Note: the PDK is modified. The flow below ran on ASAP7 with modified .lib files, in which the cells' delays, pin capacitances and power were randomly rescaled. The results are therefore not those of the original ASAP7. The other PDK files (.lef, .gds, wire RC) are unchanged.

==> config.mk <==
export PLATFORM = asap7
export DESIGN_NAME = fetch_queue
export DESIGN_NICKNAME = d
export VERILOG_FILES = /design/src/rtl/fetch_queue.sv
export SDC_FILE = /design/constraint.sdc
export NUM_CORES = 1
export LEC_CHECK = 0
export ABC_AREA = 0
export BUFFER_PORTS_ARGS = -buffer_cell BUFx2_ASAP7_75t_R
export CORE_ASPECT_RATIO = 1.1
export CORE_MARGIN = 1.5
export CORE_UTILIZATION = 55
export CORNER = TC
export CTS_CLUSTER_DIAMETER = 20
export DETAILED_ROUTE_END_ITERATION = 8
export PLACE_DENSITY = 0.77
export SLEW_MARGIN = 10
export SYNTH_ARGS = -nofsm -noshare
export SYNTH_HDL_FRONTEND = slang
export SYNTH_SLANG_ARGS = --single-unit
export TC_NLDM_LIB_FILES = /design/modified/asap7sc7p5t_AO_RVT_TT_nldm_211120.lib /design/modified/asap7sc7p5t_INVBUF_RVT_TT_nldm_220122.lib /design/modified/asap7sc7p5t_OA_RVT_TT_nldm_211120.lib /design/modified/asap7sc7p5t_SIMPLE_RVT_TT_nldm_211120.lib /design/modified/asap7sc7p5t_SEQ_RVT_TT_nldm_220123.lib
export TNS_END_PERCENT = 100
==> constraint.sdc <==
# times in ps, capacitances in fF
create_clock -name clk -period 2400 [get_ports clk]
set_input_delay 360 -clock clk [delete_from_list [all_inputs] [get_ports clk]]
set_output_delay 360 -clock clk [all_outputs]
set_load 10 [all_outputs]
==> src/rtl/fetch_queue.sv <==
// Instruction fetch queue: issues sequential fetch requests under a credit limit,
// buffers returned words with their PCs, and flushes/refetches on redirect.
module fetch_queue #(
    parameter int          DEPTH    = 4,
    parameter logic [63:0] RESET_PC = 64'h0
) (
    input  logic        clk,
    input  logic        reset,
    input  logic        redirect_valid,
    input  logic [63:0] redirect_pc,
    output logic        imem_req_valid,
    output logic [63:0] imem_req_addr,
    input  logic        imem_req_ready,
    input  logic        imem_resp_valid,
    input  logic [31:0] imem_resp_data,
    output logic        inst_valid,
    output logic [31:0] inst_data,
    output logic [63:0] inst_pc,
    input  logic        inst_ready
);

    // state | meaning
    // IDLE  | single cycle after reset release, no requests
    // FETCH | issuing requests and buffering responses
    // FLUSH | dropping responses for requests made before a redirect

    localparam int PW = $clog2(DEPTH);
    localparam int CW = $clog2(DEPTH + 1);
    localparam logic [CW:0] DEPTH_C = (CW + 1)'(DEPTH);

    typedef enum logic [1:0] {IDLE, FETCH, FLUSH} state_t;

    state_t        state;
    logic [63:0]   fetch_pc;
    logic [63:0]   resp_pc;
    logic [CW-1:0] outstanding;
    logic [CW-1:0] discard;
    logic [CW-1:0] count;
    logic [PW-1:0] head;
    logic [PW-1:0] tail;
    logic [31:0]   data_mem [DEPTH];
    logic [63:0]   pc_mem   [DEPTH];

    logic          redirect;
    logic          req_fire;
    logic          enq;
    logic          deq;
    logic          drop;
    logic          resp_owed;
    logic [CW:0]   credit_used;
    logic [CW-1:0] discard_redirect;

    // In-flight requests reserve a buffer slot, so a response always has room.
    assign credit_used    = {1'b0, count} + {1'b0, outstanding};
    assign imem_req_valid = (state == FETCH) && !redirect_valid && (credit_used < DEPTH_C);
    assign imem_req_addr  = fetch_pc;

    assign redirect  = redirect_valid && (state != IDLE);
    assign req_fire  = imem_req_valid && imem_req_ready;
    assign enq       = imem_resp_valid && !redirect && (discard == '0) && (outstanding != '0);
    assign drop      = imem_resp_valid && !redirect && (discard != '0);
    assign deq       = inst_valid && inst_ready && !redirect;
    assign resp_owed = imem_resp_valid && ((outstanding != '0) || (discard != '0));

    assign discard_redirect = outstanding + discard - CW'(resp_owed);

    assign inst_valid = (count != '0);
    assign inst_data  = data_mem[head];
    assign inst_pc    = pc_mem[head];

    always_ff @(posedge clk or posedge reset) begin
        if (reset) begin
            state       <= IDLE;
            fetch_pc    <= RESET_PC;
            resp_pc     <= RESET_PC;
            outstanding <= '0;
            discard     <= '0;
            count       <= '0;
            head        <= '0;
            tail        <= '0;
        end else begin
            case (state)
                IDLE: state <= FETCH;
                default: begin
                    if (redirect) begin
                        count       <= '0;
                        head        <= '0;
                        tail        <= '0;
                        fetch_pc    <= redirect_pc;
                        resp_pc     <= redirect_pc;
                        outstanding <= '0;
                        discard     <= discard_redirect;
                        state       <= (discard_redirect != '0) ? FLUSH : FETCH;
                    end else begin
                        if (req_fire)
                            fetch_pc <= fetch_pc + 64'd4;
                        if (enq) begin
                            tail    <= tail + PW'(1);
                            resp_pc <= resp_pc + 64'd4;
                        end
                        if (deq)
                            head <= head + PW'(1);
                        outstanding <= outstanding + CW'(req_fire) - CW'(enq);
                        count       <= count + CW'(enq) - CW'(deq);
                        if (drop) begin
                            discard <= discard - CW'(1);
                            if (discard == CW'(1))
                                state <= FETCH;
                        end
                    end
                end
            endcase
        end
    end

    always_ff @(posedge clk) begin
        if (enq) begin
            data_mem[tail] <= imem_resp_data;
            pc_mem[tail]   <= resp_pc;
        end
    end

endmodule

==> asap7_excerpts/config.mk <==
# From asap7/config.mk (excerpt)
# The design's config.mk overrides what is set with ?=.
export DONT_USE_CELLS          = *x1p*_ASAP7* *xp*_ASAP7*
export DONT_USE_CELLS          += SDF* ICG*
export MIN_ROUTING_LAYER       ?= M2
export MIN_CLK_ROUTING_LAYER   ?= M4
export MAX_ROUTING_LAYER       ?= M7
==> asap7_excerpts/tech.lef <==
# From asap7/lef/asap7_tech_1x_201209.lef (excerpt)
LAYER M1
  TYPE ROUTING ;
  DIRECTION VERTICAL ;
  PITCH 0.036 ;
  WIDTH 0.018 ;
END M1
LAYER M2
  TYPE ROUTING ;
  DIRECTION HORIZONTAL ;
  WIDTH 0.018 ;
  PITCH 0.045 0.036 ;
END M2
LAYER M3
  TYPE ROUTING ;
  DIRECTION VERTICAL ;
  PITCH 0.036 ;
  WIDTH 0.018 ;
END M3
LAYER M4
  TYPE ROUTING ;
  DIRECTION HORIZONTAL ;
  PITCH 0.048 ;
  WIDTH 0.024 ;
END M4
LAYER M5
  TYPE ROUTING ;
  DIRECTION VERTICAL ;
  PITCH 0.048 ;
  WIDTH 0.024 ;
END M5
LAYER M6
  TYPE ROUTING ;
  DIRECTION HORIZONTAL ;
  PITCH 0.064 ;
  WIDTH 0.032 ;
END M6
LAYER M7
  TYPE ROUTING ;
  DIRECTION VERTICAL ;
  PITCH 0.064 ;
  WIDTH 0.032 ;
  TYPE ROUTING ;
  DIRECTION VERTICAL ;
END M7
# From asap7/lef/asap7sc7p5t_28_R_1x_220121a.lef (excerpt)
SITE asap7sc7p5t
  CLASS CORE ;
  SIZE 0.054 BY 0.270 ;
END asap7sc7p5t
==> asap7_excerpts/setRC.tcl <==
# From asap7/setRC.tcl (excerpt)
# kohm/um and fF/um, for estimates until the routed wires are extracted.
set_layer_rc -layer M2 -resistance 4.62311E-02 -capacitance 1.84542E-01
set_layer_rc -layer M3 -resistance 3.63251E-02 -capacitance 1.53955E-01
set_layer_rc -layer M4 -resistance 2.03083E-02 -capacitance 1.89434E-01
set_layer_rc -layer M5 -resistance 1.93005E-02 -capacitance 1.71593E-01
set_layer_rc -layer M6 -resistance 1.18619E-02 -capacitance 1.76146E-01
set_layer_rc -layer M7 -resistance 1.25311E-02 -capacitance 1.47030E-01
set_wire_rc -signal -resistance 3.23151E-02 -capacitance 1.73323E-01
set_wire_rc -clock -resistance 5.13971E-02 -capacitance 1.44549E-01
==> asap7_excerpts/modified/cells.lib <==
/* Modified .lib (not the original ASAP7 values) */
/* Excerpt of the modified library that the flow read. It holds, for a selection of cell families,
   the type with the most instances after synthesis (run 1). It also covers part of the worst setup
   path after layout (run 1). Delay tables are given for some arcs of that path, cut to the rows and
   columns near its slews and loads. Where several tables fit an arc's edges, the slowest sets its
   delay; tables that set no delay on this path are left out. Further tables are examples, with
   their first few index points only. Units and nominal conditions, the same in each file, are given
   once. Everything else is left out. */
/* /design/modified/asap7sc7p5t_AO_RVT_TT_nldm_211120.lib (modified) */
library (asap7sc7p5t_AO_RVT_TT_nldm_211120) {
  delay_model : table_lookup;
  capacitive_load_unit (1,ff);
  leakage_power_unit : "1pW";
  time_unit : "1ps";
  voltage_unit : "1V";
  input_threshold_pct_fall : 50;
  input_threshold_pct_rise : 50;
  nom_voltage : 0.7;
  output_threshold_pct_fall : 50;
  output_threshold_pct_rise : 50;
  slew_lower_threshold_pct_fall : 10;
  slew_lower_threshold_pct_rise : 10;
  slew_upper_threshold_pct_fall : 90;
  slew_upper_threshold_pct_rise : 90;
  lu_table_template (delay_template_7x7_x1) {
    variable_1 : input_net_transition;
    variable_2 : total_output_net_capacitance;
  }
  power_lut_template (power_template_7x7_x1) {
    variable_1 : input_transition_time;
    variable_2 : total_output_net_capacitance;
  }
  cell (AO21x1_ASAP7_75t_R) {
    area : 0.08748;
    leakage_power () {
      value : 106.773;
    }
    pin (Y) {
      direction : output;
      function : "(A1 * A2) + (B)";
      max_capacitance : 46.08;
      timing () {
        related_pin : "B";
        timing_sense : positive_unate;
        timing_type : combinational;
        when : "(!A1 * A2)";
        cell_fall (delay_template_7x7_x1) {
          index_1 ("20, 40");
          index_2 ("0.72, 1.44, 2.88, 5.76");
          values ( \
            "43.5728, 48.938, 58.2698, 75.4121", \
            "51.2268, 56.7729, 66.2564, 83.4852" \
          );
        }
      }
      internal_power () {
        related_pin : "B";
        when : "(!A1 * !A2)";
        rise_power (power_template_7x7_x1) {
          index_1 ("5, 10, 20");
          index_2 ("0.72, 1.44");
          values ( \
            "0.191026, 0.198688", \
            "0.183164, 0.190393", \
            "0.17546, 0.181553" \
          );
        }
      }
    }
    pin (A1) {
      direction : input;
      capacitance : 0.66167;
    }
    pin (A2) {
      direction : input;
      capacitance : 0.678324;
    }
    pin (B) {
      direction : input;
      capacitance : 0.679177;
    }
  }
}
/* /design/modified/asap7sc7p5t_INVBUF_RVT_TT_nldm_220122.lib (modified) */
library (asap7sc7p5t_INVBUF_RVT_TT_nldm_211120) {
  lu_table_template (delay_template_7x7_x1) {
    variable_1 : input_net_transition;
    variable_2 : total_output_net_capacitance;
  }
  cell (BUFx2_ASAP7_75t_R) {
    area : 0.0729;
    leakage_power () {
      value : 121.419;
    }
    pin (Y) {
      direction : output;
      function : "A";
      max_capacitance : 92.16;
      timing () {
        related_pin : "A";
        timing_sense : positive_unate;
        timing_type : combinational;
        cell_fall (delay_template_7x7_x1) {
          index_1 ("20, 40, 80");
          index_2 ("5.76, 11.52");
          values ( \
            "33.9364, 44.304", \
            "41.028, 51.3288", \
            "50.9868, 61.3988" \
          );
        }
      }
    }
    pin (A) {
      direction : input;
      capacitance : 0.577021;
    }
  }
  cell (BUFx6f_ASAP7_75t_R) {
    area : 0.1458;
    pin (Y) {
      direction : output;
      function : "A";
      max_capacitance : 184.32;
      timing () {
        related_pin : "A";
        timing_sense : positive_unate;
        timing_type : combinational;
        cell_fall (delay_template_7x7_x1) {
          index_1 ("80, 160, 320");
          index_2 ("46.08, 92.16, 184.32");
          values ( \
            "65.7029, 92.5264, 146.013", \
            "78.753, 105.593, 159.226", \
            "97.1669, 123.767, 177.02" \
          );
        }
      }
    }
    pin (A) {
      direction : input;
      capacitance : 1.2991;
    }
  }
  cell (INVx1_ASAP7_75t_R) {
    area : 0.04374;
    leakage_power () {
      value : 35.2996;
    }
    pin (Y) {
      direction : output;
      function : "!A";
      max_capacitance : 46.08;
      timing () {
        related_pin : "A";
        timing_sense : negative_unate;
        timing_type : combinational;
        cell_rise (delay_template_7x7_x1) {
          index_1 ("5, 10");
          index_2 ("0.72, 1.44, 2.88");
          values ( \
            "11.5349, 16.4349, 26.0111", \
            "14.5279, 19.3986, 28.9125" \
          );
        }
      }
    }
    pin (A) {
      direction : input;
      capacitance : 0.867899;
    }
  }
}
/* /design/modified/asap7sc7p5t_OA_RVT_TT_nldm_211120.lib (modified) */
library (asap7sc7p5t_OA_RVT_TT_nldm_211120) {
  lu_table_template (delay_template_7x7_x1) {
    variable_1 : input_net_transition;
    variable_2 : total_output_net_capacitance;
  }
  cell (OA211x2_ASAP7_75t_R) {
    area : 0.11664;
    pin (Y) {
      direction : output;
      function : "(A1 * B * C) + (A2 * B * C)";
      max_capacitance : 92.16;
      timing () {
        related_pin : "A1";
        timing_sense : positive_unate;
        timing_type : combinational;
        cell_fall (delay_template_7x7_x1) {
          index_1 ("160, 320");
          index_2 ("1.44, 2.88, 5.76");
          values ( \
            "99.7886, 107.004, 118.428", \
            "129.813, 137.76, 149.947" \
          );
        }
      }
    }
    pin (A1) {
      direction : input;
      capacitance : 0.712614;
    }
    pin (A2) {
      direction : input;
      capacitance : 0.754686;
    }
    pin (B) {
      direction : input;
      capacitance : 0.574966;
    }
    pin (C) {
      direction : input;
      capacitance : 0.590503;
    }
  }
  cell (OA21x2_ASAP7_75t_R) {
    area : 0.10206;
    leakage_power () {
      value : 165.374;
    }
    pin (Y) {
      direction : output;
      function : "(A1 * B) + (A2 * B)";
      max_capacitance : 92.16;
    }
    pin (A1) {
      direction : input;
      capacitance : 0.809839;
    }
    pin (A2) {
      direction : input;
      capacitance : 0.853941;
    }
    pin (B) {
      direction : input;
      capacitance : 0.836075;
    }
  }
}
/* /design/modified/asap7sc7p5t_SIMPLE_RVT_TT_nldm_211120.lib (modified) */
library (asap7sc7p5t_SIMPLE_RVT_TT_nldm_211120) {
  lu_table_template (delay_template_7x7_x1) {
    variable_1 : input_net_transition;
    variable_2 : total_output_net_capacitance;
  }
  power_lut_template (power_template_7x7_x1) {
    variable_1 : input_transition_time;
    variable_2 : total_output_net_capacitance;
  }
  cell (AND2x2_ASAP7_75t_R) {
    area : 0.08748;
    leakage_power () {
      value : 107.846;
    }
    pin (Y) {
      direction : output;
      function : "(A * B)";
      max_capacitance : 92.16;
      timing () {
        related_pin : "A";
        timing_sense : positive_unate;
        timing_type : combinational;
        cell_rise (delay_template_7x7_x1) {
          index_1 ("5, 10, 20");
          index_2 ("1.44, 2.88, 5.76");
          values ( \
            "27.0778, 32.0709, 40.746", \
            "28.7657, 33.7438, 42.4522", \
            "31.9826, 36.9521, 45.6384" \
          );
        }
      }
    }
    pin (A) {
      direction : input;
      capacitance : 0.483326;
    }
    pin (B) {
      direction : input;
      capacitance : 0.526322;
    }
  }
  cell (FAx1_ASAP7_75t_R) {
    area : 0.20412;
    leakage_power () {
      value : 218.555;
    }
    pin (CON) {
      direction : output;
      function : "(!A * !B) + (!A * !CI) + (!B * !CI)";
      max_capacitance : 46.08;
      timing () {
        related_pin : "A";
        timing_sense : negative_unate;
        timing_type : combinational;
        cell_rise (delay_template_7x7_x1) {
          index_1 ("5, 10, 20");
          index_2 ("0.72, 1.44, 2.88");
          values ( \
            "21.3722, 27.6417, 40.1121", \
            "23.1525, 29.4818, 41.9368", \
            "26.338, 32.6593, 45.164" \
          );
        }
      }
    }
    pin (SN) {
      direction : output;
      function : "(A * B * !CI) + (A * !B * CI) + (!A * B * CI) + (!A * !B * !CI)";
      max_capacitance : 46.08;
    }
    pin (A) {
      direction : input;
      capacitance : 2.21062;
    }
    pin (B) {
      direction : input;
      capacitance : 2.41602;
    }
    pin (CI) {
      direction : input;
      capacitance : 1.8083;
    }
  }
  cell (NAND2x1_ASAP7_75t_R) {
    area : 0.08748;
    leakage_power () {
      value : 60.2154;
    }
    pin (Y) {
      direction : output;
      function : "(!A) + (!B)";
      max_capacitance : 46.08;
      timing () {
        related_pin : "A";
        timing_sense : negative_unate;
        timing_type : combinational;
        cell_rise (delay_template_7x7_x1) {
          index_1 ("5, 10");
          index_2 ("0.72, 1.44");
          values ( \
            "9.6507, 12.4074", \
            "11.246, 14.0932" \
          );
        }
      }
      internal_power () {
        related_pin : "B";
        rise_power (power_template_7x7_x1) {
          index_1 ("5, 10");
          index_2 ("0.72, 1.44, 2.88");
          values ( \
            "0.279209, 0.290316, 0.299311", \
            "0.268224, 0.276926, 0.286992" \
          );
        }
      }
    }
    pin (A) {
      direction : input;
      capacitance : 1.01989;
    }
    pin (B) {
      direction : input;
      capacitance : 1.02004;
    }
  }
  cell (NOR2x1_ASAP7_75t_R) {
    area : 0.08748;
    leakage_power () {
      value : 64.8296;
    }
    pin (Y) {
      direction : output;
      function : "(!A * !B)";
      max_capacitance : 46.08;
      timing () {
        related_pin : "A";
        timing_sense : negative_unate;
        timing_type : combinational;
        cell_rise (delay_template_7x7_x1) {
          index_1 ("5, 10");
          index_2 ("0.72, 1.44, 2.88");
          values ( \
            "9.30614, 12.1194, 17.6615", \
            "10.8138, 13.6492, 19.2202" \
          );
        }
      }
    }
    pin (A) {
      direction : input;
      capacitance : 0.981333;
    }
    pin (B) {
      direction : input;
      capacitance : 0.996836;
    }
  }
  cell (OR3x1_ASAP7_75t_R) {
    area : 0.08748;
    leakage_power () {
      value : 118.544;
    }
    pin (Y) {
      direction : output;
      function : "(A) + (B) + (C)";
      max_capacitance : 46.08;
      timing () {
        related_pin : "A";
        timing_sense : positive_unate;
        timing_type : combinational;
        cell_rise (delay_template_7x7_x1) {
          index_1 ("5, 10");
          index_2 ("0.72, 1.44");
          values ( \
            "16.4978, 20.2926", \
            "18.5757, 22.3633" \
          );
        }
      }
    }
    pin (A) {
      direction : input;
      capacitance : 0.881348;
    }
    pin (B) {
      direction : input;
      capacitance : 0.824062;
    }
    pin (C) {
      direction : input;
      capacitance : 0.824489;
    }
  }
  cell (TIEHIx1_ASAP7_75t_R) {
    area : 0.04374;
    leakage_power () {
      value : 0.84176;
    }
    pin (H) {
      direction : output;
      function : "1";
    }
  }
  cell (XNOR2x2_ASAP7_75t_R) {
    area : 0.16038;
    leakage_power () {
      value : 175.037;
    }
    pin (Y) {
      direction : output;
      function : "(A * B) + (!A * !B)";
      max_capacitance : 92.16;
      timing () {
        related_pin : "A";
        timing_sense : positive_unate;
        timing_type : combinational;
        when : "B";
        cell_rise (delay_template_7x7_x1) {
          index_1 ("5, 10");
          index_2 ("1.44, 2.88, 5.76");
          values ( \
            "21.4503, 25.0704, 31.2872", \
            "22.5813, 26.2009, 32.4189" \
          );
        }
      }
    }
    pin (A) {
      direction : input;
      capacitance : 1.34226;
    }
    pin (B) {
      direction : input;
      capacitance : 1.29768;
    }
  }
}
/* /design/modified/asap7sc7p5t_SEQ_RVT_TT_nldm_220123.lib (modified) */
library (asap7sc7p5t_SEQ_RVT_TT_nldm_220123) {
  lu_table_template (delay_template_7x7) {
    variable_1 : input_net_transition;
    variable_2 : total_output_net_capacitance;
  }
  power_lut_template (passive_power_template_7x1) {
    variable_1 : input_transition_time;
  }
  cell (DFFASRHQNx1_ASAP7_75t_R) {
    area : 0.37908;
    pin (QN) {
      direction : output;
      function : "IQN";
      max_capacitance : 46.08;
      timing () {
        related_pin : "CLK";
        timing_sense : non_unate;
        timing_type : rising_edge;
        cell_fall (delay_template_7x7) {
          index_1 ("20, 40, 80");
          index_2 ("5.76, 11.52, 23.04");
          values ( \
            "133.751, 167.48, 227.967", \
            "142.599, 176.352, 236.792", \
            "155.429, 189.187, 249.644" \
          );
        }
      }
    }
    pin (CLK) {
      direction : input;
      capacitance : 0.495302;
    }
    pin (D) {
      direction : input;
      capacitance : 0.600997;
    }
    pin (RESETN) {
      direction : input;
      capacitance : 0.791575;
    }
    pin (SETN) {
      direction : input;
      capacitance : 1.15501;
    }
    ff (IQN,IQNN) {
      clear : "!SETN";
      clocked_on : "CLK";
      next_state : "!D";
      preset : "!RESETN";
    }
  }
  cell (DFFHQNx1_ASAP7_75t_R) {
    area : 0.2916;
    leakage_power () {
      value : 243.521;
    }
    pin (QN) {
      direction : output;
      function : "IQN";
      max_capacitance : 46.08;
    }
    pin (CLK) {
      direction : input;
      capacitance : 0.507968;
      internal_power () {
        when : "(!D * !QN)";
        fall_power (passive_power_template_7x1) {
          index_1 ("5, 10, 20");
          values ( \
            "0.665651, 0.66167, 0.654827" \
          );
        }
      }
    }
    pin (D) {
      direction : input;
      capacitance : 0.59794;
    }
    ff (IQN,IQNN) {
      clocked_on : "CLK";
      next_state : "!D";
    }
  }
}
(results with the modified .lib)
# [Word-level counts from Yosys, hierarchy flattened]
# Memories as Yosys holds them, arrays and structs flattened.
# Index checks and enable logic that the tools add are counted.
[totals] regBits=143 ramBits=384 out_inout_bits=162 mem_count=2
[memory_table] name="pc_mem" words=4 word_bits=64 read_ports=1 rd_ports_with_merged_regs=0 write_ports=1 line="42" rtl="logic [63:0] pc_mem [DEPTH];"
[memory_table] name="data_mem" words=4 word_bits=32 read_ports=1 rd_ports_with_merged_regs=0 write_ports=1 line="41" rtl="logic [31:0] data_mem [DEPTH];"
[op_classes] n_addsub=12 magnitude_cmp=1 n_eq_ne=2 muxes=19 bitwise_logic=1 n_reduce_logical=32
[ops] op="$mux 64" count=4
[ops] op="$add 64x3->64 const B" count=2
[ops] op="$mux 2" count=9
[ops] op="$reduce_bool 3->1" count=6
[ops] op="$mux 3" count=4
[ops] op="$logic_and 1x1->1" count=11
[ops] op="$reduce_and 2->1" count=5
[ops] op="$reduce_bool 2->1" count=5
[ops] op="$sub 3x1->3" count=3
[ops] op="$add 3x1->3" count=2
[ops] op="$add 2x1->2 const B" count=2
[ops] op="$add 3x3->4" count=1
[ops] op="$lt 4x3->1 const B" count=1
[ops] op="$add 3x3->3" count=1
[ops] op="$eq 3x1->1 const B" count=1
[ops] op="$logic_not 3->1" count=1
[ops] op="$sub 3x1->3 const B" count=1
[ops] op="$eq 2x1->1 const B" count=1
[ops] op="$logic_not 1->1" count=2
[ops] op="$logic_not 2->1" count=1
[ops] op="$mux 1" count=2
[ops] op="$logic_or 1x1->1" count=1
[ops] op="$not 1->1" count=1

# [Logic depth before layout (Yosys ltp)]
# Gate-level depths: netlist (run 1).
[depth] depth_word=9 ltp_mapped=12

# [Least setup slack after synthesis (run 1)]
# OpenSTA, ideal clock, no wires.
[synth_timing] path_kind="input-to-reg" start="in redirect_valid" end="reg outstanding[2]" t_arrival_ps=827.6 t_required_ps=2356.3 slack_ps=1528.7 path_stages=11 n_path_buf=2 cell_sequence="INVx1 AND5x1 NAND2x1 BUFx2 BUFx2 NOR2x1 OAI21x1 FAx1 OA21x2 OA21x2 AO21x1"
[synth_via] elab_chain_cells=7 elab_cells_between_ends=12
[synth_lines] element="start: declaration" line="9" rtl="input logic redirect_valid,"
[synth_lines] element="$logic_not 1->1" line="55" rtl="assign imem_req_valid = (state == FETCH) && !redirect_valid && (credit_used < DEPTH_C);"
[synth_lines] element="$logic_and 1x1->1 (2 in a row)" line="55"
[synth_lines] element="named net imem_req_valid" line="11" rtl="output logic imem_req_valid,"
[synth_lines] element="$logic_and 1x1->1" line="59" rtl="assign req_fire = imem_req_valid && imem_req_ready;"
[synth_lines] element="$add 3x1->3" line="103" rtl="outstanding <= outstanding + CW'(req_fire) - CW'(enq);"
[synth_lines] element="$sub 3x1->3" line="103"
[synth_lines] element="$mux 3" line="85" rtl="if (redirect) begin"
[synth_lines] element="end signal: assignment" line="103"
[synth_lines] element="end: declaration" line="36" rtl="logic [CW-1:0] outstanding;"
# The timed path passes the listed nets, and every way through them passes these cells.
# A chain may end at the register's enable or synchronous reset.

# [Final worst setup path (run 1)]
[layout_timing] start="reg head[0]" end="out inst_pc[21]"
[layout_via] elab_chain_cells=1
[layout_lines] element="start: declaration" line="39" rtl="logic [PW-1:0] head;"
[layout_lines] element="start signal: assignment" line="102" rtl="head <= head + PW'(1);"
[layout_lines] element="$mem_v2 4x64"
[layout_lines] element="end: declaration" line="18" rtl="output logic [63:0] inst_pc,"
# No other way between the ends.

# [Use of the excerpt's cells after synthesis (run 1)]
[synth_cells_by_type] cell_type="AO21x1" count=407 total_area_um2=35.604
[synth_cells_by_type] cell_type="DFFHQNx1" count=384 total_area_um2=111.974
[synth_cells_by_type] cell_type="NAND2x1" count=310 total_area_um2=27.119
[synth_cells_by_type] cell_type="INVx1" count=290 total_area_um2=12.685
[synth_cells_by_type] cell_type="BUFx2" count=249 total_area_um2=18.152
[synth_cells_by_type] cell_type="OA21x2" count=215 total_area_um2=21.943
[synth_cells_by_type] cell_type="NOR2x1" count=184 total_area_um2=16.096
[synth_cells_by_type] cell_type="DFFASRHQNx1" count=141 total_area_um2=53.450
[synth_cells_by_type] cell_type="AND2x2" count=122 total_area_um2=10.673
[synth_cells_by_type] cell_type="OA211x2" count=115 total_area_um2=13.414
[synth_cells_by_type] cell_type="OR3x1" count=76 total_area_um2=6.648
[synth_cells_by_type] cell_type="XNOR2x2" count=57 total_area_um2=9.142
[synth_cells_by_type] cell_type="FAx1" count=3 total_area_um2=0.612
[synth_cells_by_type] cell_type="BUFx6f" count=2 total_area_um2=0.292
[synth_cells_by_type] cell_type="TIEHIx1" count=1 total_area_um2=0.044
[synth_cells_by_type] cell_type="other types (26)" count=435 total_area_um2=47.881
[synth_cells_by_type] cell_type="all cells" count=2991 total_area_um2=385.728

# [Cell delays on the worst setup path of the routed design (run 1)]
# With extracted wires. A load is pins plus wire; the timer also models wire resistance, so a delay can differ from the table's value at that load.
[layout_path_start] path_kind="reg-to-output" launch_clock_arrival_ps=105.4
[layout_path_arcs] cell_type="DFFASRHQNx1" pins="CLK->QN" edge_in_out="rise->fall" wire_delay_in_ps=0.0 input_slew_ps=20.5 fanout=3 output_load_fF=6.09 cell_delay_ps=135.7
[layout_path_arcs] cell_type="BUFx6f" pins="A->Y" edge_in_out="fall->fall" wire_delay_in_ps=0.3 input_slew_ps=93.5 fanout=78 output_load_fF=77.47 cell_delay_ps=57.4
[layout_path_arcs] cell_type="BUFx6f" pins="A->Y" edge_in_out="fall->fall" wire_delay_in_ps=53.0 input_slew_ps=193.1 fanout=107 output_load_fF=103.67 cell_delay_ps=73.9
[layout_path_arcs] cell_type="OA211x2" pins="A1->Y" edge_in_out="fall->fall" wire_delay_in_ps=83.4 input_slew_ps=285.2 fanout=1 output_load_fF=0.79 cell_delay_ps=119.8
[layout_path_arcs] cell_type="AO21x1" pins="B->Y" edge_in_out="fall->fall" wire_delay_in_ps=0.1 input_slew_ps=29.6 fanout=1 output_load_fF=2.12 cell_delay_ps=56.9
[layout_path_arcs] cell_type="BUFx2" pins="A->Y" edge_in_out="fall->fall" wire_delay_in_ps=0.6 input_slew_ps=38.7 fanout=1 output_load_fF=10.31 cell_delay_ps=47.7
[layout_path_end] t_arrival_ps=735.9 t_required_ps=2040.0 slack_ps=1304.1

(results with the modified .lib)
==> metrics.txt, run 1 <==
Slew headroom=0.0375; Post-Synthesis Cells=2991; core area=695 sq um; Reg-to-Reg Start=state[0]; Largest stage delay, worst path=136 ps; Final period util=0.457; DR vias=27200; setup violators final=0; Yosys cell types=41; Power Density=between 3000 and 4000 nW/um^2; fillers=3574; CTS Buffer Depth=3; PortBufs=263; largest net degree at the start of global routing=170; Hold Path Class=reg2reg; Max Slew Vio Count=0; Chip Width=28.3 um; CTS tree=built; Min Clock Period, post-route=1096 ps; initial detailed-routing violation count=745; ANT nets after route=0; CP arrival=~740 ps; P_leak=about 330 nW; RSZ-0062 raised after global routing=no; Synth top area share=0.290; top post-synthesis cells by area=DFFHQNx1 (29%), DFFASRHQNx1 (14%), AO21x1 (9.2%), NAND2x1 (7.0%), OA21x2 (5.7%); Hold-fix buffers, CTS=0; Initial Util=0.555; root buffer cell=BUFx8; HPWL after DPL=~5800 um; M4 usage=0.0291; Yosys Warn Count=1; Worst Skew=14.0 ps; Layout Nets=approximately 3300; num ports=264; crit path launch=head[0]; Max-Cap Viols=0; setup TNS=0 ps; CTS buffer count=27; # Post-CTS Setup Buffers=0; Crit-path slowest cell=DFFASRHQNx1; async set-or-reset flop fraction in the synthesized netlist=0.269; slew at the pin closest to its max-slew limit=308 ps; clock slew at reported path FFs=between 20 and 25 ps; worst hold slack=94.2 ps; row count=between 100 and 150; DR vias/cell=between 7 and 8; cell area after technology mapping=386 sq um; Die H=30.8 um; GR peak layer=M2; post-synthesis sequential area ratio=0.429; most common flop cell mapped by yosys=DFFHQNx1; first-pass GRT wire length=13100 um; CTS resizes=0; WL/cell=2.47 um; CP max FO=107; routability cong.=roughly 0.57; vias in the first global route=24500; FMAX=912 MHz; Antenna Cells=0; Critical Path RT=slightly above 2000 ps; most common library cell in the layout ignoring fill and taps=AO21x1; total grt overflow=0; CP Capture Type=primary output; GRT Total Usage=0.114; drt pass-1 iters=5; most used cell, CP=BUFx6f; area leader, netlist=DFFHQNx1; start point of the worst min-delay path=pc_mem[1][31]; most frequent cells in the layout=AO21x1 (407), DFFHQNx1 (384), NAND2x1 (310); FF-to-FF setup slack=1605 ps; M3 usage=0.228; Seq cells post-synth=525; Die ar.=between 800 and 900 sq um; final wirelength=between 8000 and 9000 um; CP Class=reg2out; DRC Markers=0; Setup crit start kind=flop; M2 Use GR=0.286; CTS Sinks=525; Mean Syn Cell Area=0.129 sq um; final hold violation count=0; Peak VDD IR=1.98 mV; Layout area overhead=7.58%; clock latency on the worst-skew pair=111 ps; status=finished clean; H-Tree Depth=1; critical path cell sequence=BUFx6f -> BUFx6f -> OA211x2 -> AO21x1 -> BUFx2; share of cells above drive strength 1=0.289
[critical path: cells and delay by family, from the launching register on]
family          cells  cell delay [ps]
buf+inv             3              179
flops               1              136
compound gates      2              177
[metrics by stage]
stage | area [sq um] | util | setup WS [ps] | cells | power (mW)
floorplan | 392 | - | 1367 | 3131 | 1.14
global placement | 403 | 0.580 | 1428 | 3423 | 1.25
detailed placement | 403 | 0.580 | 1421 | 3423 | 1.26
CTS | 414 | 0.596 | 1334 | 3472 | 1.47
global route | 415 | 0.597 | 1305 | 3474 | 1.51
finish | 415 | 0.597 | 1304 | 3474 | 1.48
[cells in the mapped netlist, types with 2 or more instances]
cell type    number
AND4x1            9
OR5x1            26
OA211x2         115
FAx1              3
AOI21x1          70
DFFHQNx1        384
AND5x1            6
AO21x1          407
OAI21x1          65
OAI22x1           6
AO221x1           3
AOI211x1          8
AND2x2          122
NAND2x1         310
NOR2x1          184
OR3x1            76
BUFx6f            2
AO22x1           12
OA21x2          215
XOR2x2           10
AO32x1           17
DFFASRHQNx1     141
NOR3x1            3
BUFx2           249
INVx1           290
AND3x1           69
XNOR2x2          57
OR4x1            56
BUFx3             3
OR2x2            62
[routing by layer]
layer,routed length (um),part of all wire
M6,0,0
M2,3300,0.38
M3,4060,0.47
M4,1070,0.12
M5,159,0.018
M7,0,0
[where the power goes]
group          total [mW]  internal [mW]  switching, mW
combinational       0.783          0.339          0.444
sequential          0.474          0.391         0.0828
clock               0.219          0.122         0.0969
[path summary, 6_finish.rpt]
| kind | endpoint | depth (start not counted) |
|---|---|---|
| min | pc_mem[1][31] | 1 |
| min reg2reg | pc_mem[1][31] | 1 |
| max | inst_pc[21] | 5 |
| max reg2reg | outstanding[2] | 10 |
| min in group asynchronous | imem_req_addr[10] | 2 |
| max in group asynchronous | resp_pc[46] | 3 |
[final cells by class]
class                      count  area [sq um]  share of cell area
multi-input combinational   1921           189               0.455
sequential                   525           165               0.399
timing repair buffer         292          23.2              0.0558
inverter                     290          12.8              0.0309
clock buffer                  38          10.2              0.0245
tap                          256          7.46              0.0180
tie                          141          6.17              0.0149
clock inverter                11         0.875             0.00211
[state kept, by name, indices dropped and copies added, names as in the netlist]
| register | flops |
|---|---|
| pc_mem | 256 |
| tail | 2 |
| outstanding | 3 |
| state | 2 |
| imem_req_addr | 63 |
| data_mem | 128 |
| resp_pc | 63 |
| count | 3 |
| head | 2 |
| discard | 3 |
[cells by family (layout without fill, tap and decap cells)]
logic type	after synthesis	in the layout	share of synthesized area
flip-flops	525	525	0.429
other	1	141	0.000113
XOR/XNOR	67	67	0.0279
AO/OA/AOI/OAI	924	924	0.244
AND/OR/NAND/NOR	927	927	0.216
buffers and inverters	544	631	0.0814
adder cells (fa/ha/maj)	3	3	0.00159
Note: power is estimated with default switching activity, not from simulation.
==> inputs of run 2 (changes only) <==
--- a/config.mk
+++ b/config.mk
@@ -9,11 +9,11 @@
 export BUFFER_PORTS_ARGS = -buffer_cell BUFx2_ASAP7_75t_R
 export CORE_ASPECT_RATIO = 1.1
 export CORE_MARGIN = 1.5
-export CORE_UTILIZATION = 55
+export CORE_UTILIZATION = 54
 export CORNER = TC
 export CTS_CLUSTER_DIAMETER = 20
 export DETAILED_ROUTE_END_ITERATION = 8
-export PLACE_DENSITY = 0.77
+export PLACE_DENSITY = 0.79
 export SLEW_MARGIN = 10
 export SYNTH_ARGS = -nofsm -noshare
 export SYNTH_HDL_FRONTEND = slang
==> constraint.sdc (replaced) <==
# times in ps, capacitances in fF
create_clock -name clk -period 900 [get_ports clk]
set_input_delay 135 -clock clk [delete_from_list [all_inputs] [get_ports clk]]
set_output_delay 135 -clock clk [all_outputs]
set_load 10 [all_outputs]
(results with the modified .lib)
==> run 2 against run 1 <==
The flow now finishes with violations (max-slew violations). Clock skew shrank 1.6 ps. Power grew to 2.6 times the previous value. Setup slack lost 1200 ps. Sequential power grew to 2.7 times the previous value. Critical endpoint is now inst_data[10]. Largest cell class unchanged.
==> metrics.txt, run 2 (synthesized netlist as in run 1, its figures left out) <==
final hold violation count=0 (unchanged); core area=707 sq um (was 695 sq um); critical path cell sequence=BUFx10 -> BUFx24 -> OA211x2 -> AO21x1 -> BUFx2 (was BUFx6f -> BUFx6f -> OA211x2 -> AO21x1 -> BUFx2); Initial Util=0.545 (was 0.555); DR vias=27300 (was 27200); setup TNS=0 ps (unchanged); initial detailed-routing violation count=742 (was 745); Layout area overhead=7.91% (was 7.58%); Finished Layout Cells=3479 (was 3474); CTS buffer count=27 (unchanged); Reg-to-Reg Start=state[0] (unchanged); RSZ-0062 raised after global routing=no (unchanged); crit path launch=head[0] (unchanged); Sequential Area=165 sq um (unchanged); Hold-fix buffers, CTS=0 (unchanged); share of cells above drive strength 1=0.290 (was 0.289); routability cong.=0.566 (was 0.572); CTS resizes=0 (unchanged); status=finished with violations (was finished clean); Critical Path RT=765 ps (was 2040 ps); Largest Register=pc_mem (unchanged); CTS Buffer Depth=3 (unchanged); Min Clock Period, post-route=~790 ps; WL M4=1180 um (was 1070 um); Peak VDD IR=5.62 mV (was 1.98 mV); drt pass-1 iters=4 (was 5); Worst Path Buf+Inv=3 (unchanged); row count=103 (was 102); M3 wire len=4130 um (was 4060 um); Hold Path Class=in2async (was reg2reg); failing checks=max-slew violations; CTS tree=built (unchanged); CP Capture Type=primary output (unchanged); ANT nets after route=0 (unchanged); Worst Skew=12.4 ps (was 14.0 ps); most frequent cells in the layout=AO21x1 (407), DFFHQNx1 (384), NAND2x1 (310) (unchanged); Chip Width=28.5 um (was 28.3 um); Worst path top cell family by delay=buffers and inverters (unchanged); max FFs per register=256 (unchanged); Crit-path slowest cell=DFFASRHQNx1 (unchanged); Max-Cap Viols=0 (unchanged); fillers=3569 (was 3574); Power Density=9380 nW/um^2 (was 3560 nW/um^2); Antenna Cells=0 (unchanged); Layout Nets=3307 (was 3303); CTS Sinks=525 (unchanged); largest net degree at the start of global routing=149 (was 170); Max Used Layer=M5 (unchanged); Setup crit start kind=flop (unchanged); final wirelength=8690 um (was 8600 um); most common library cell in the layout ignoring fill and taps=AO21x1 (unchanged); PortBufs=263 (unchanged); Post-Place Cells=3426 (was 3423); clock latency on the worst-skew pair=112 ps (was 111 ps); Max Slew Vio Count=24 (was 0); total grt overflow=0 (unchanged); WL M2=3200 um (was 3300 um); DRC Markers=0 (unchanged); first-pass GRT wire length=13200 um (was 13100 um); P_leak=332 nW (was 329 nW); Largest stage delay, worst path=165 ps (was 136 ps); slew at the pin closest to its max-slew limit=338 ps (was 308 ps); FMAX=1260 MHz; WL/cell=2.50 um (was 2.47 um); GRT Total Usage=0.114 (about the same); Largest regs=pc_mem x256, data_mem x128 (unchanged); CP max FO=84 (was 107); H-Tree Depth=1 (unchanged); area occupied by multi-input gates=189 sq um (unchanged); HPWL after DPL=5810 um (was 5770 um); Die ar.=884 sq um (was 869 sq um); setup violators final=0 (unchanged); num ports=264 (unchanged); # Post-CTS Setup Buffers=0 (unchanged); vias in the first global route=24600 (was 24500); root buffer cell=BUFx8 (unchanged); Final period util=0.881; CP arrival=658 ps (was 736 ps); Slew headroom=-0.0576 (was 0.0375); clock slew at reported path FFs=19 ps (was 21 ps); CP Class=reg2out (unchanged); DR vias/cell=7.85 (was 7.84); Die H=31.0 um (was 30.8 um)
## run 2: changes by cell type in the layout (fill, tap and decap cells not counted), moves of 3 or more
cell    previous run  this run
BUFx24             3         6
BUFx3             16        13
INVx2              3         7
INVx4              8         3
## run 2: cell type report
| class | count | share of cell area |
|---|---|---|
| multi-input cells | 1921 | 0.454 |
| flip-flops and latches | 525 | 0.397 |
| repair buffers | 296 | 0.0597 |
| inverters | 290 | 0.0308 |
| clock buffers | 36 | 0.0228 |
| well taps | 258 | 0.0181 |
| tie cells | 141 | 0.0148 |
| clock inverters | 12 | 0.00259 |
## run 2: stage by stage
stage                     utilization  power (mW)  instance area (sq um)  worst slack, ps  hold slack (ps)
final                           0.588        3.91                    416              107             31.7
after global routing            0.588        3.99                    416             93.4             28.6
after floorplan                     -        3.05                    392             91.7             92.4
after global placement          0.570        3.34                    403              186             94.5
after detailed placement        0.570        3.36                    403              188             95.5
after CTS                       0.585        3.90                    414              117             32.7
## run 2: worst register-to-register path: cells and delay by family, from the launching register on
family                     cells  stage delay [ps]
AOI/OAI and AO/OA              5              291
and+or+nand+nor                3              277
adders and majority gates      1               38
DFF                            1              122
## run 2: per-layer routing
layer,GRT usage,vias up
M7,0,-
M6,0,0
M5,0.0156,0
M4,0.0329,154
M3,0.228,1947
M2,0.280,15000
M1,-,10200
## run 2: worst paths after layout
kind,to,slack [ps],cells after the start
max,inst_data[10],107,5
min,imem_req_addr[12],32,2
max reg2reg,outstanding[2],167,9
min reg2reg,pc_mem[1][11],94,1
max in group asynchronous,resp_pc[49],621,5
min in group clk,imem_req_addr[7],48,3
## run 2: power breakdown
group | total (mW) | switching, mW | internal [mW]
clock | 0.560 | 0.256 | 0.304
combinational | 2.08 | 1.18 | 0.900
sequential | 1.26 | 0.221 | 1.04
==> inputs of run 3 (changes only) <==
--- a/config.mk
+++ b/config.mk
@@ -9,11 +9,12 @@
 export BUFFER_PORTS_ARGS = -buffer_cell BUFx2_ASAP7_75t_R
 export CORE_ASPECT_RATIO = 1.1
 export CORE_MARGIN = 1.5
-export CORE_UTILIZATION = 54
+export CORE_UTILIZATION = 55
 export CORNER = TC
+export CTS_BUF_LIST = BUFx4_ASAP7_75t_R BUFx8_ASAP7_75t_R
 export CTS_CLUSTER_DIAMETER = 20
 export DETAILED_ROUTE_END_ITERATION = 8
-export PLACE_DENSITY = 0.79
+export PLACE_DENSITY = 0.8
 export SLEW_MARGIN = 10
 export SYNTH_ARGS = -nofsm -noshare
 export SYNTH_HDL_FRONTEND = slang
(results with the modified .lib)
==> run 3 against run 2 <==
The flow now finishes without violations. Cell count is 1.6% higher. Fmax is 4.2% higher. Critical path depth is the same. Non-clock buffer count rose by 1. Core utilization rose by 1.6 points. Highest routed layer unchanged. Hold slack gained 27 ps. Global-route usage rose by 0.33 points. Combinational power about the same. First-iteration DRC count down 14%. Register-to-register slack gained 59 ps. Critical endpoint is now inst_pc[32].
==> metrics.txt, run 3 (synthesized netlist as in run 1, its figures left out) <==
WL/cell=2.46 um (was 2.50 um); Chip Width=28.3 um (was 28.5 um); Hold Path Class=in2async (unchanged); # Post-CTS Setup Buffers=0 (unchanged); Largest regs=pc_mem x256, data_mem x128 (unchanged); final wirelength=8710 um (was 8690 um); root buffer cell=BUFx8 (unchanged); ANT nets after route=0 (unchanged); Power Density=9560 nW/um^2 (was 9380 nW/um^2); first-pass GRT wire length=13300 um (was 13200 um); Seq pwr share=0.315 (was 0.323); HPWL after DPL=5850 um (was 5810 um); Hold-fix buffers, CTS=0 (unchanged); setup violators final=0 (unchanged); CP max FO=53 (was 84); Setup crit start kind=flop (unchanged); max FFs per register=256 (unchanged); total power=4.01 mW (was 3.91 mW); Die H=30.8 um (was 31.0 um); Critical Path RT=765 ps (about the same); pre-CTS WS=209 ps (was 188 ps); P_int=2.35 mW (was 2.25 mW); Max-Cap Viols=0 (unchanged); clock latency on the worst-skew pair=100 ps (was 112 ps); P_leak=333 nW (was 332 nW); total grt overflow=0 (unchanged); share of cells above drive strength 1=0.302 (was 0.290); CTS tree=built (unchanged); clock slew at reported path FFs=18 ps (was 19 ps); most common library cell in the layout ignoring fill and taps=AO21x1 (unchanged); Die ar.=869 sq um (was 884 sq um); Worst Skew=8.94 ps (was 12.4 ps); routability cong.=0.574 (was 0.566); DRC Markers=0 (unchanged); CTS Sinks=525 (unchanged); CP Capture Type=primary output (unchanged); GRT Total Usage=0.117 (was 0.114); row count=102 (was 103); setup TNS=0 ps (unchanged); Peak VDD IR=5.01 mV (was 5.62 mV); CTS resizes=0 (unchanged); fin util=0.604 (was 0.588); core area=695 sq um (was 707 sq um); WL M4=1200 um (was 1180 um); final hold violation count=0 (unchanged); worst hold slack=58.4 ps (was 31.7 ps); Max Slew Vio Count=0 (was 24); FMAX=1310 MHz (was 1260 MHz); H-Tree Depth=2 (was 1); Final period util=0.846 (was 0.881); slew at the pin closest to its max-slew limit=269 ps (was 338 ps); Net Sw Frac=0.414 (was 0.425); Antenna Cells=0 (unchanged); drt pass-1 iters=4 (unchanged); DR vias=27700 (was 27300); status=finished clean (was finished with violations); CTS buffer count=59 (was 27); Largest Register=pc_mem (unchanged); Slew headroom=0.159 (was -0.0576); Layout Nets=3340 (was 3307); most frequent cells in the layout=AO21x1 (407), DFFHQNx1 (384), NAND2x1 (310) (unchanged); RSZ-0062 raised after global routing=no (unchanged); final worst setup slack=139 ps (was 107 ps); Clock Power Share=0.167 (was 0.143); DR vias/cell=7.82 (was 7.85); Initial Util=0.555 (was 0.545); WL M2=3160 um (was 3200 um); num ports=264 (unchanged); P_sw=1.66 mW (about the same); Min Clock Period, post-route=761 ps (was 793 ps); initial detailed-routing violation count=636 (was 742); M3 wire len=4130 um (about the same); vias in the first global route=25000 (was 24600); CP Class=reg2out (unchanged); Layout area overhead=8.75% (was 7.91%); largest net degree at the start of global routing=141 (was 149); PortBufs=263 (unchanged); CP arrival=626 ps (was 658 ps); CTS Buffer Depth=3 (unchanged); Comb power frac=0.518 (was 0.533)
-- run 3: power by group through the flow --
stage / clock, mW / sequential [mW] / combinational, mW
global route: 0.697 / 1.27 / 2.14
global placement: 0 / 1.28 / 2.06
detailed placement: 0 / 1.29 / 2.07
CTS: 0.673 / 1.26 / 2.08
finish: 0.670 / 1.26 / 2.08
floorplan: 0 / 1.19 / 1.86
-- run 3: metal layers --
layer  part of all wire  GRT usage
M5                0.024     0.0195
M7                    0          0
M3                 0.47      0.234
M4                 0.14     0.0349
M6                    0          0
M2                 0.36      0.284
-- run 3: per-stage QoR --
| step | cell area (sq um) | instances |
|---|---|---|
| after floorplan | 392 | 3131 |
| final | 419 | 3536 |
| after global routing | 419 | 3536 |
| after CTS | 419 | 3535 |
| after detailed placement | 404 | 3429 |
| after global placement | 404 | 3429 |
-- run 3: path summary, 6_finish.rpt --
check / cells past startpoint / slack (ps) / end / start
max in group asynchronous: 3 / 641 / resp_pc[49] / reset
setup / recovery: 5 / 139 / inst_pc[32] / head[1]
hold / removal: 2 / 58 / imem_req_addr[10] / reset
min in group clk: 3 / 63 / imem_req_addr[7] / redirect_pc[7]
hold reg to reg: 1 / 95 / pc_mem[1][32] / pc_mem[1][32]
setup reg to reg: 6 / 226 / resp_pc[25] / state[0]
-- run 3: layout make-up --
class	instances	area, sq um
well taps	256	7.46
multi-input cells	1921	189
clock inverters	14	0.773
repair buffers	297	23.5
flip-flops and latches	525	165
clock buffers	92	14.4
fillers	3475	275
tie cells	141	6.17
inverters	290	12.8
-- run 3: critical path, cell delays in order, from the launching register on --
cell and delay [ps]:
DFFASRHQNx1 122, INVx4 99, BUFx10 79, OA211x2 93, AO21x1 56, BUFx2 49
